--- config.mk ---
export PLATFORM = ihp-sg13g2
export DESIGN_NAME = alu_cmd_sequencer_flat
export DESIGN_NICKNAME = d
export VERILOG_FILES = /design/src/rtl/alu_cmd_sequencer_if.sv /design/src/rtl/alu_cmd_sequencer.sv /design/src/flat_wrapper.sv
export SDC_FILE = /design/constraint.sdc
export NUM_CORES = 1
export LEC_CHECK = 0
export BUFFER_PORTS_ARGS = -buffer_cell sg13g2_buf_4
export CAP_MARGIN = 15
export CORE_UTILIZATION = 55
export CTS_CLUSTER_DIAMETER = 120
export DETAILED_ROUTE_END_ITERATION = 7
export PLACE_DENSITY = 0.92
export SYNTH_ARGS = -nofsm -noshare
export SYNTH_HDL_FRONTEND = slang
export SYNTH_SLANG_ARGS = --single-unit
export TNS_END_PERCENT = 10
--- constraint.sdc ---
create_clock -name clk -period 1.1 [get_ports clk]
set_clock_uncertainty 0.05 [all_clocks]
set_input_delay 0.055 -clock clk [delete_from_list [all_inputs] [get_ports clk]]
set_output_delay 0.055 -clock clk [all_outputs]
set_load 0.005 [all_outputs]
--- src/rtl/alu_cmd_sequencer_if.sv ---
// Host-side command/response handshake bundle for alu_cmd_sequencer.
// Master is the host; slave is the sequencer.
interface alu_cmd_sequencer_if #(
  parameter int WIDTH = 5
);
  logic             cmd_valid;
  logic             cmd_ready;
  logic [2:0]       cmd_op;
  logic [WIDTH-1:0] cmd_a;
  logic [WIDTH-1:0] cmd_b;
  logic             rsp_valid;
  logic             rsp_ready;
  logic [WIDTH-1:0] rsp_data;
  logic             rsp_err;

  modport master (
    output cmd_valid,
    output cmd_op,
    output cmd_a,
    output cmd_b,
    output rsp_ready,
    input  cmd_ready,
    input  rsp_valid,
    input  rsp_data,
    input  rsp_err
  );

  modport slave (
    input  cmd_valid,
    input  cmd_op,
    input  cmd_a,
    input  cmd_b,
    input  rsp_ready,
    output cmd_ready,
    output rsp_valid,
    output rsp_data,
    output rsp_err
  );
endinterface

--- src/rtl/alu_cmd_sequencer.sv ---
// Sequencer in front of the combinational ALU: logic ops in one
// drive cycle, MUL as WIDTH shift-and-add steps on the ALU adder.
module alu_cmd_sequencer #(
  parameter int WIDTH = 5
) (
  input  logic             clk,
  input  logic             rst_n,
  alu_cmd_sequencer_if.slave bus,
  output logic [WIDTH-1:0] alu_a,
  output logic [WIDTH-1:0] alu_b,
  output logic [1:0]       alu_sel,
  input  logic [WIDTH-1:0] alu_out
);

  localparam int CW = $clog2(WIDTH + 1);
  localparam logic [CW-1:0] LAST = CW'(WIDTH - 1);
  localparam logic [1:0] SEL_ADD = 2'b01;

  typedef enum logic [1:0] {
    IDLE,
    DRIVE,
    MUL_STEP,
    RESP
  } state_t;

  state_t           state;
  logic [2:0]       op_q;
  logic [WIDTH-1:0] acc;
  logic [WIDTH-1:0] mcand;
  logic [WIDTH-1:0] mplier;
  logic [CW-1:0]    cnt;
  logic             cmd_ready_q;
  logic             rsp_valid_q;
  logic [WIDTH-1:0] rsp_data_q;
  logic             rsp_err_q;

  logic [WIDTH-1:0] acc_nxt;
  logic [WIDTH-1:0] mcand_nxt;

  // The ALU adder output is only taken when the current multiplier bit is set.
  always_comb begin
    acc_nxt   = mplier[0] ? alu_out : acc;
    mcand_nxt = mcand << 1;
  end

  assign bus.cmd_ready = cmd_ready_q;
  assign bus.rsp_valid = rsp_valid_q;
  assign bus.rsp_data  = rsp_data_q;
  assign bus.rsp_err   = rsp_err_q;

  always_ff @(posedge clk or negedge rst_n) begin
    if (!rst_n) begin
      state       <= IDLE;
      op_q        <= '0;
      acc         <= '0;
      mcand       <= '0;
      mplier      <= '0;
      cnt         <= '0;
      cmd_ready_q <= 1'b1;
      rsp_valid_q <= 1'b0;
      rsp_data_q  <= '0;
      rsp_err_q   <= 1'b0;
      alu_a       <= '0;
      alu_b       <= '0;
      alu_sel     <= 2'b00;
    end else begin
      unique case (state)
        IDLE: begin
          if (bus.cmd_valid) begin
            op_q        <= bus.cmd_op;
            cmd_ready_q <= 1'b0;
            unique case (1'b1)
              !bus.cmd_op[2]: begin
                state   <= DRIVE;
                alu_a   <= bus.cmd_a;
                alu_b   <= bus.cmd_b;
                alu_sel <= bus.cmd_op[1:0];
              end
              bus.cmd_op == 3'b100: begin
                state   <= MUL_STEP;
                acc     <= '0;
                mcand   <= bus.cmd_a;
                mplier  <= bus.cmd_b;
                cnt     <= '0;
                alu_a   <= '0;
                alu_b   <= bus.cmd_a;
                alu_sel <= SEL_ADD;
              end
              default: begin
                state       <= RESP;
                rsp_valid_q <= 1'b1;
                rsp_data_q  <= '0;
                rsp_err_q   <= 1'b1;
              end
            endcase
          end
        end

        DRIVE: begin
          state       <= RESP;
          rsp_valid_q <= 1'b1;
          rsp_data_q  <= alu_out;
          rsp_err_q   <= 1'b0;
          alu_a       <= '0;
          alu_b       <= '0;
          alu_sel     <= 2'b00;
        end

        MUL_STEP: begin
          acc    <= acc_nxt;
          mcand  <= mcand_nxt;
          mplier <= mplier >> 1;
          cnt    <= cnt + 1'b1;
          if (cnt == LAST) begin
            state       <= RESP;
            rsp_valid_q <= 1'b1;
            rsp_data_q  <= acc_nxt;
            rsp_err_q   <= 1'b0;
            alu_a       <= '0;
            alu_b       <= '0;
            alu_sel     <= 2'b00;
          end else begin
            alu_a <= acc_nxt;
            alu_b <= mcand_nxt;
          end
        end

        RESP: begin
          if (bus.rsp_ready) begin
            state       <= IDLE;
            rsp_valid_q <= 1'b0;
            cmd_ready_q <= 1'b1;
          end
        end

        default: begin
          state       <= IDLE;
          cmd_ready_q <= 1'b1;
          rsp_valid_q <= 1'b0;
        end
      endcase
    end
  end

endmodule
--- src/flat_wrapper.sv ---
// flat-port wrapper written by rule: the top's interface ports become plain ports
module alu_cmd_sequencer_flat 
#(
  parameter int WIDTH = 5
)
  (clk, rst_n, alu_a, alu_b, alu_sel, alu_out, bus_cmd_valid, bus_cmd_op, bus_cmd_a, bus_cmd_b, bus_rsp_ready, bus_cmd_ready, bus_rsp_valid, bus_rsp_data, bus_rsp_err);
  alu_cmd_sequencer_if #(.WIDTH(WIDTH)) bus_i ();
  input  logic clk;
  input  logic rst_n;
  output logic [WIDTH-1:0] alu_a;
  output logic [WIDTH-1:0] alu_b;
  output logic [1:0] alu_sel;
  input  logic [WIDTH-1:0] alu_out;
  input wire logic [$bits(bus_i.cmd_valid)-1:0] bus_cmd_valid;
  input wire logic [$bits(bus_i.cmd_op)-1:0] bus_cmd_op;
  input wire logic [$bits(bus_i.cmd_a)-1:0] bus_cmd_a;
  input wire logic [$bits(bus_i.cmd_b)-1:0] bus_cmd_b;
  input wire logic [$bits(bus_i.rsp_ready)-1:0] bus_rsp_ready;
  output wire logic [$bits(bus_i.cmd_ready)-1:0] bus_cmd_ready;
  output wire logic [$bits(bus_i.rsp_valid)-1:0] bus_rsp_valid;
  output wire logic [$bits(bus_i.rsp_data)-1:0] bus_rsp_data;
  output wire logic [$bits(bus_i.rsp_err)-1:0] bus_rsp_err;
  assign bus_i.cmd_valid = bus_cmd_valid;
  assign bus_i.cmd_op = bus_cmd_op;
  assign bus_i.cmd_a = bus_cmd_a;
  assign bus_i.cmd_b = bus_cmd_b;
  assign bus_i.rsp_ready = bus_rsp_ready;
  assign bus_cmd_ready = bus_i.cmd_ready;
  assign bus_rsp_valid = bus_i.rsp_valid;
  assign bus_rsp_data = bus_i.rsp_data;
  assign bus_rsp_err = bus_i.rsp_err;
  alu_cmd_sequencer #(.WIDTH(WIDTH)) u_core (.clk(clk), .rst_n(rst_n), .bus(bus_i), .alu_a(alu_a), .alu_b(alu_b), .alu_sel(alu_sel), .alu_out(alu_out));
endmodule
Word level (Yosys, flattened, before mapping)
Cells that the tools add are included.
Widths: inputs -> output; s select.
{ "word_totals": {"input_bits": 22, "reg_bits": 39, "output_inout_bits": 20, "elab_cells": 81} }
{ "classes": {"reduce_logical": 13, "eq_ne": 11, "n_addsub": 1, "n_mux": 44} }
{ "op_table": {"columns": ["operator", "count"], "rows": [
  ["$mux 5", 12],
  ["$pmux 5 s3", 3],
  ["$pmux 5 s2", 4],
  ["$reduce_and 3->1", 4],
  ["$reduce_and 4->1", 3],
  ["$mux 2", 5],
  ["$mux 4", 2],
  ["$pmux 2 s2", 2],
  ["$pmux 2 s4", 1],
  ["$pmux 4 s2", 1],
  ["$mux 1", 7],
  ["$eq 3x3->1 const B", 2],
  ["$mux 3", 2],
  ["$ne 2x2->1 const B", 3],
  ["$pmux 2 s3", 1],
  ["$pmux 3 s2", 1],
  ["$eq 2x2->1 const B", 2],
  ["$ne 2x1->1 const B", 2],
  ["$pmux 1 s4", 1],
  ["$reduce_bool 2->1", 2],
  ["$add 3x1->3 const B", 1],
  ["$ne 3x1->1 const B", 1],
  ["$pmux 1 s3", 1],
  ["$reduce_bool 3->1", 1],
  ["5 further kinds", 5]
]} }

Depth between registers and ports, before layout
Gate-level depths: netlist of run 1.
{ "logic_depth": {"word_depth": 5, "mapped_depth": 6, "mapped_depth_nobuf": 4} }

Worst setup path after synthesis of run 1
No wires, ideal clock.
{ "synth_path": {"path_kind": "reg-to-reg", "startpoint": "register u_core.state[0]", "endpoint": "register u_core.alu_b[0]", "synth_period_minus_slack_ns": 1.007, "slack_ns": 0.093, "arrival_ns": 0.835, "setup_ns": 0.122, "required_time_ns": 0.928, "path_stages_with_launch": 7, "cell_sequence": "dfrbpq_1 > buf_8 > inv_2 > nor2_2 > or2_1 > buf_4 > mux2_1"} }
{ "synth_between": {"elab_chain_len": 3, "elab_cells_between_ends": 8} }
{ "synth_rtl": {"columns": ["element", "line", "rtl"], "rows": [
  ["start, declared", "alu_cmd_sequencer.sv:26", "state_t state;"],
  ["start signal, assigned", "alu_cmd_sequencer.sv:53", "state <= IDLE;"],
  ["start signal, assigned", "alu_cmd_sequencer.sv:74", "state <= DRIVE;"],
  ["start signal, assigned", "alu_cmd_sequencer.sv:80", "state <= MUL_STEP;"],
  ["$logic_not 2->1 (tied with other cells)", "alu_cmd_sequencer.sv:67", "unique case (state)"],
  ["$ne 3x1->1 (no source line) (tied with other cells)", null, null],
  ["$reduce_and 3->1 (no source line)", null, null],
  ["end signal, assigned", "alu_cmd_sequencer.sv:76", "alu_b <= bus.cmd_b;"],
  ["end signal, assigned", "alu_cmd_sequencer.sv:86", "alu_b <= bus.cmd_a;"],
  ["end signal, assigned", "alu_cmd_sequencer.sv:124", "alu_b <= mcand_nxt;"],
  ["end, declared", "alu_cmd_sequencer.sv:10", "output logic [WIDTH-1:0] alu_b,"]
]} }
Several ways; a longest one is shown, not always the timed one.
A chain may end at the register's enable or synchronous reset.

Worst setup path after layout of run 1
{ "layout_path": {"startpoint": "register u_core.state[1]", "endpoint": "register u_core.cnt[2]"} }
{ "layout_between": {"elab_chain_len": 3, "elab_cells_between_ends": 7} }
{ "layout_rtl": {"columns": ["element", "line", "rtl"], "rows": [
  ["$logic_not 2->1 or $eq 2x2->1 (tied branches)", "alu_cmd_sequencer.sv:67", null],
  ["$ne 2x1->1 (no source line) (tied with other cells)", null, null],
  ["$reduce_and 3->1 (no source line)", null, null],
  ["end signal, assigned", "alu_cmd_sequencer.sv:113", "cnt <= cnt + 1'b1;"],
  ["end, declared", "alu_cmd_sequencer.sv:31", "logic [CW-1:0] cnt;"]
]} }
Several ways; a longest one is shown, not always the timed one.

==> flow_summary.yaml, run 1 <==
clocking:
  clkLatencyLatePin_ns: 0.23
  cts_tree: "done"
  cts_root_buf: "buf_4"
  htreeDepth: 3
  cts_num_sinks: 39
  cts_buffers: 9
  clock_path_buffers: 2
  clk_pin_slew_ns: 0.04
global_routing:
  grt_max_degree: 9
  overflow: 0
  antenna_found_initial: 0
  first_global_vias: 1931
  use_metal2_pct: 20.92
  grt_busiest_layer: "Metal2"
  grt_usage_pct: 7.784
  grt_use_metal3_pct: 11.46
  grt_pass1_wl_mm: 11.93
  grtUsagemetal4_pct: 0
floorplan:
  core_area_sq_um: 6477
  taps: 0
  dieHeight_um: 117.3
  dieArea_sq_um: 13760
  rows: 21
  die_x_um: 117.3
  ioPinCount: 42
  initial_core_util_pct: 57.51
layout:
  synthToLayoutAreaGrowth_pct: 27.52
  antenna_cells: 0
  fin_area_sq_um: 4750
  mostFrequentLayoutCells: "buf_4, o21ai_1, dfrbpq_1"
  nets: 313
  mostFrequentLayoutCell: "buf_4"
  drive_gt1_share_pct: 24.83
pwr:
  ir_drop_mv: 9.437
  power-per-cell-area_nw_per_um2: 1267
  cellLeakagePower_nw: 148.0
job:
  cap_violations: 0
route:
  drc: 0
  drt_first_pass_iters: 4
  drt_wl_total_mm: 7.519
  num_vias: 1846
  routed_via_density: 6.366
  post_drt_wl_per_cell_um: 25.93
  drt_iter0_drc: 103
  ant_nets: 0
placed_design:
  placed_area_sq_um: 4456
  port_buffers: 41
  dp_hpwl_mm: 5.888
  place.gp.congestion: 0.4832
  dp_slack_ns: -0.05984
logic_synthesis:
  syn_inst: 213
  yosysWarnings: 1
  syn_avg_cell_area_sq_um: 17.49
  seq_area_frac_synth_pct: 51.30
  synth-seq-cells: 39
  syn_nets: 235
  synth_cell_type_count: 26
  netlist_area_sq_um: 3725
critical_path:
  crit_required_ns: 1.14
  endpoint_kind: "flip-flop"
  cp_max_fo: 8
  arrival_ns: 1.12
  worstSetupStartpointType: "flip-flop"
  path_class: "flip-flop to flip-flop"
status:
  status: "finished, final reports clean"
sta:
  slew_viol_final: 0
  layout_setup_ws_ns: 0.01953
  fin_setup_tns_ns: 0
  setup_viol: 0
  whs_ns: 0.007517
  drv_fanout: 0
  max_clock_freq_mhz: 925.5
  tightest_slew_ns: 0.2629
  max_slew_margin_pct: 89.52
  grt_setup_unrepaired: "yes"
  min_period_ns: 1.080
  period_share_pct: 98.22
  hold_viol_final: 0
min_path:
  hp-class: "input pin to flip-flop"
## cell usage after synthesis, drive strengths merged
cell type	n	area (sq um)
nand2	9	65.32
mux2	19	344.7
nand4	2	21.77
or2	2	18.14
buf	11	134.3
xor2	1	14.52
dfrbpq	39	1911
nor2b	4	36.29
and2	4	36.29
nor3	3	27.22
nor4	1	10.89
nand3b	1	12.70
a21o	16	203.2
a22oi	10	108.5
o21ai	37	335.7
a21oi	19	183.3
nand2b	6	54.43
inv	11	63.50
nor2	13	97.98
nand3	5	45.36
## flip-flops by register name (all words and copies together), names as in the netlist, 3 cells and up
signal / flops
u_core.mplier: 5
u_core.alu_a: 5
u_core.bus.rsp_data: 5
u_core.alu_b: 5
u_core.cnt: 3
u_core.mcand: 4
u_core.acc: 5
## power breakdown
group,internal (mW),switching [mW]
clock network,0.302,0.306
logic,1.29,1.08
registers,2.77,0.269
total,4.36,1.66
## worst paths after layout
check	from	end	slack, ns	depth (start not counted)
worst max register to register	u_core.state[1]$_DFFE_PN0P_	u_core.cnt[2]$_DFFE_PN0P_	0.02	6
min in group asynchronous	rst_n	u_core.cnt[1]$_DFFE_PN0P_	0.35	2
worst min-delay path	bus_cmd_op[2]	u_core.alu_sel[1]$_DFFE_PN0P_	0.008	3
worst min register to register	u_core.alu_a[4]$_DFFE_PN0P_	u_core.alu_a[4]$_DFFE_PN0P_	0.25	2
max in group asynchronous	rst_n	u_core.mplier[1]$_DFFE_PN0P_	0.32	3
worst max-delay path	u_core.state[1]$_DFFE_PN0P_	u_core.cnt[2]$_DFFE_PN0P_	0.02	6
## timing repair
item                                   4_1_cts  5_1_grt
pin swaps                                    0        1
hold buffers                                 6        0
setup buffers                                0        2
endpoints found under the hold margin        6        0
setup endpoints to repair                   19       28
cloned                                       0        0
resized for setup                            4        4
## layout make-up
type	instances	area (sq um)
multi-input combinational	152	1626
clock buffer	9	130.6
sequential	39	1914
fill	274	1727
timing repair buffer	78	1011
clock inverter	1	5.443
inverter	11	63.50
## per-stage QoR
stage | util, % | power [mW] | std cells
floorplan | - | 4.402 | 213
global placement | 68.80 | 5.201 | 272
detailed placement | 68.80 | 5.299 | 272
CTS | 72.63 | 5.950 | 288
global route | 73.33 | 6.341 | 290
finish | 73.33 | 6.017 | 290
## metal layers
| layer | routed length [um] | part of all wire (%) |
|---|---|---|
| Metal2 | 3983 | 53 |
| Metal3 | 3252 | 43 |
| Metal4 | 283 | 3.8 |
| Metal5 | 0 | 0 |
## kinds of logic (layout without fill, tap and decap cells)
family | count (synthesis) | after routing | share of synthesized area (%)
buf+inv | 22 | 99 | 5.310
flops | 39 | 39 | 51.30
simple gates | 50 | 50 | 11.45
compound gates | 82 | 82 | 22.30
xor+xnor | 1 | 1 | 0.3897
mux | 19 | 19 | 9.256
## worst max-delay path, stage by stage, from the launching register on
cell and delay (ns):
dfrbpq_2 0.23, buf_2 0.11, nor2b_1 0.16, buf_8 0.13
nand3_1 0.09, nor2b_1 0.11, o21ai_1 0.06
Power figures use the tool's default switching activity.
==> run 2, diff against run 1 <==
--- a/config.mk
+++ b/config.mk
@@ -7,8 +7,9 @@
 export LEC_CHECK = 0
 export BUFFER_PORTS_ARGS = -buffer_cell sg13g2_buf_4
 export CAP_MARGIN = 15
-export CORE_UTILIZATION = 55
-export CTS_CLUSTER_DIAMETER = 120
+export CELL_PAD_IN_SITES_DETAIL_PLACEMENT = 1
+export CELL_PAD_IN_SITES_GLOBAL_PLACEMENT = 2
+export CORE_UTILIZATION = 37
 export DETAILED_ROUTE_END_ITERATION = 7
 export PLACE_DENSITY = 0.92
 export SYNTH_ARGS = -nofsm -noshare
==> run 2 against run 1 <==
Against the previous run: fmax grew 2.8%; global-route usage shrank 1.4 points; cell count is 1.4% higher; count of clock-buffer cells in the layout did not move; core utilization decreased by 25 points.
==> flow_summary.yaml, run 2 (synthesis results as in run 1) <==
critical_path:
  cp_top_family: "compound AO/OA/AOI/OAI gates"
  rrSetupSlack_ns: 0.05
  r2r-start: "u_core.state[1]$_DFFE_PN0P_"
  crit_required_ns: 1.14
  arrival_ns: 1.10
  cp_max_fo: 8
  path_depth: 6
  endpoint: "u_core.alu_a[0]$_DFFE_PN0P_"
  crit_path_start: "u_core.state[1]$_DFFE_PN0P_"
  r2r_cells: 6
  timing.rr.end: "u_core.alu_a[0]$_DFFE_PN0P_"
  crit_chain: "buf_2, nand2b_1, buf_4, a21oi_1, a22oi_1, o21ai_1"
  slowest_delay_ns: 0.23
  slowest_stage: "dfrbpq_2"
  crit_buf_inv: 2
  path_class: "flip-flop to flip-flop"
  endpoint_kind: "flip-flop"
  worstSetupStartpointType: "flip-flop"
global_routing:
  grt_use_metal3_pct: 9.462
  first_global_vias: 2013
  grtUsagemetal4_pct: 0
  use_metal2_pct: 17.09
  grt_usage_pct: 6.416
  overflow: 0
  grt_busiest_layer: "Metal2"
  grt_pass1_wl_mm: 13.00
  antenna_found_initial: 0
  grt_max_degree: 9
floorplan:
  die_x_um: 135.3
  rows: 26
  dieHeight_um: 135.3
  initial_core_util_pct: 37.96
  core_area_sq_um: 9812
  taps: 0
  dieArea_sq_um: 18320
  ioPinCount: 42
pwr:
  ir_drop_mv: 7.173
  finalPower_mw: 6.023
  cellLeakagePower_nw: 320.3
  power-per-cell-area_nw_per_um2: 1264
placed_design:
  dp_hpwl_mm: 6.412
  dp_slack_ns: -0.01640
  place.gp.congestion: 0.4575
  port_buffers: 41
  dp_cells: 277
clocking:
  cts_root_buf: "buf_4"
  htreeDepth: 3
  cts_tree: "done"
  cts_num_sinks: 39
  cts_buffers: 9
  clk_pin_slew_ns: 0.04
  clock_path_buffers: 2
  clkLatencyLatePin_ns: 0.23
layout:
  mostFrequentLayoutCells: "buf_4, o21ai_1, dfrbpq_1"
  antenna_cells: 0
  fin_util_pct: 48.58
  nets: 317
  fin_cells: 294
  mostFrequentLayoutCell: "buf_4"
  drive_gt1_share_pct: 24.49
  synthToLayoutAreaGrowth_pct: 27.96
sta:
  min_period_ns: 1.051
  layout_setup_ws_ns: 0.04904
  hold_viol_final: 0
  max_clock_freq_mhz: 951.5
  setup_viol: 0
  grt_setup_unrepaired: "yes"
  slew_viol_final: 0
  max_slew_margin_pct: 91.28
  tightest_slew_ns: 0.2187
  drv_fanout: 0
  period_share_pct: 95.54
min_path:
  worstHoldStart: "bus_cmd_a[4]"
  hp-class: "input pin to flip-flop"
job:
  cap_violations: 0
route:
  drt_wl_total_mm: 8.071
  num_vias: 1790
  drt_iter0_drc: 101
  ant_nets: 0
  drt_first_pass_iters: 4
  routed_via_density: 6.088
  drc: 0
  post_drt_wl_per_cell_um: 27.45
status:
  status: "finished, final reports clean"
run 2: worst min path at each step:
| stage | to | slack, ns | cells after the start |
|---|---|---|---|
| floorplan | u_core.acc[0]$_DFFE_PN0P_ | 0.10 | 0 |
| finish | u_core.alu_a[4]$_DFFE_PN0P_ | 0.01 | 3 |
| detailed placement | u_core.alu_sel[1]$_DFFE_PN0P_ | 0.19 | 3 |
| global route | u_core.alu_a[2]$_DFFE_PN0P_ | 0.0001 | 3 |
| global placement | u_core.alu_sel[1]$_DFFE_PN0P_ | 0.19 | 3 |
| CTS | u_core.alu_a[4]$_DFFE_PN0P_ | 0.005 | 3 |
run 2: final cells by class:
type / instances / area, sq um
fill: 662 / 5046
inverter: 11 / 63.50
timing repair buffer: 82 / 1027
clock buffer: 9 / 130.6
multi-input combinational: 152 / 1626
clock inverter: 1 / 5.443
sequential: 39 / 1914
run 2: worst min-delay path: stages:
cell and delay, ns:
buf_4 0.06, a22oi_1 0.08, o21ai_1 0.06
run 2: per-layer routing:
layer	wire, um	vias up	part of all wire, %
Metal3	3464	14	43
Metal5	0	-	0
Metal1	-	947	-
Metal4	77	0	0.95
Metal2	4530	829	56
run 2: timing repair:
action / CTS / global route
gates resized for setup: 3 / 8
hold buffers: 6 / 0
endpoints found under the hold margin: 7 / 0
pin swaps: 0 / 1
endpoints found under the setup margin: 12 / 16
setup buffers: 0 / 1
run 2: stage by stage:
stage / hold WS [ns] / instance area, sq um / TNS [ns]
final: 0.01234 / 4766 / 0
after global routing: 0.0001282 / 4766 / -0.03687
after CTS: 0.005130 / 4716 / 0
after detailed placement: 0.1921 / 4473 / -0.03837
after global placement: 0.1895 / 4473 / 0
after floorplan: 0.1020 / 3725 / 0
run 2: report_power, final:
| group | total [mW] | switching [mW] | internal (mW) |
|---|---|---|---|
| Sequential | 3.03 | 0.255 | 2.77 |
| Clock | 0.627 | 0.324 | 0.302 |
| Combinational | 2.37 | 1.11 | 1.26 |
| Total | 6.02 | 1.69 | 4.33 |
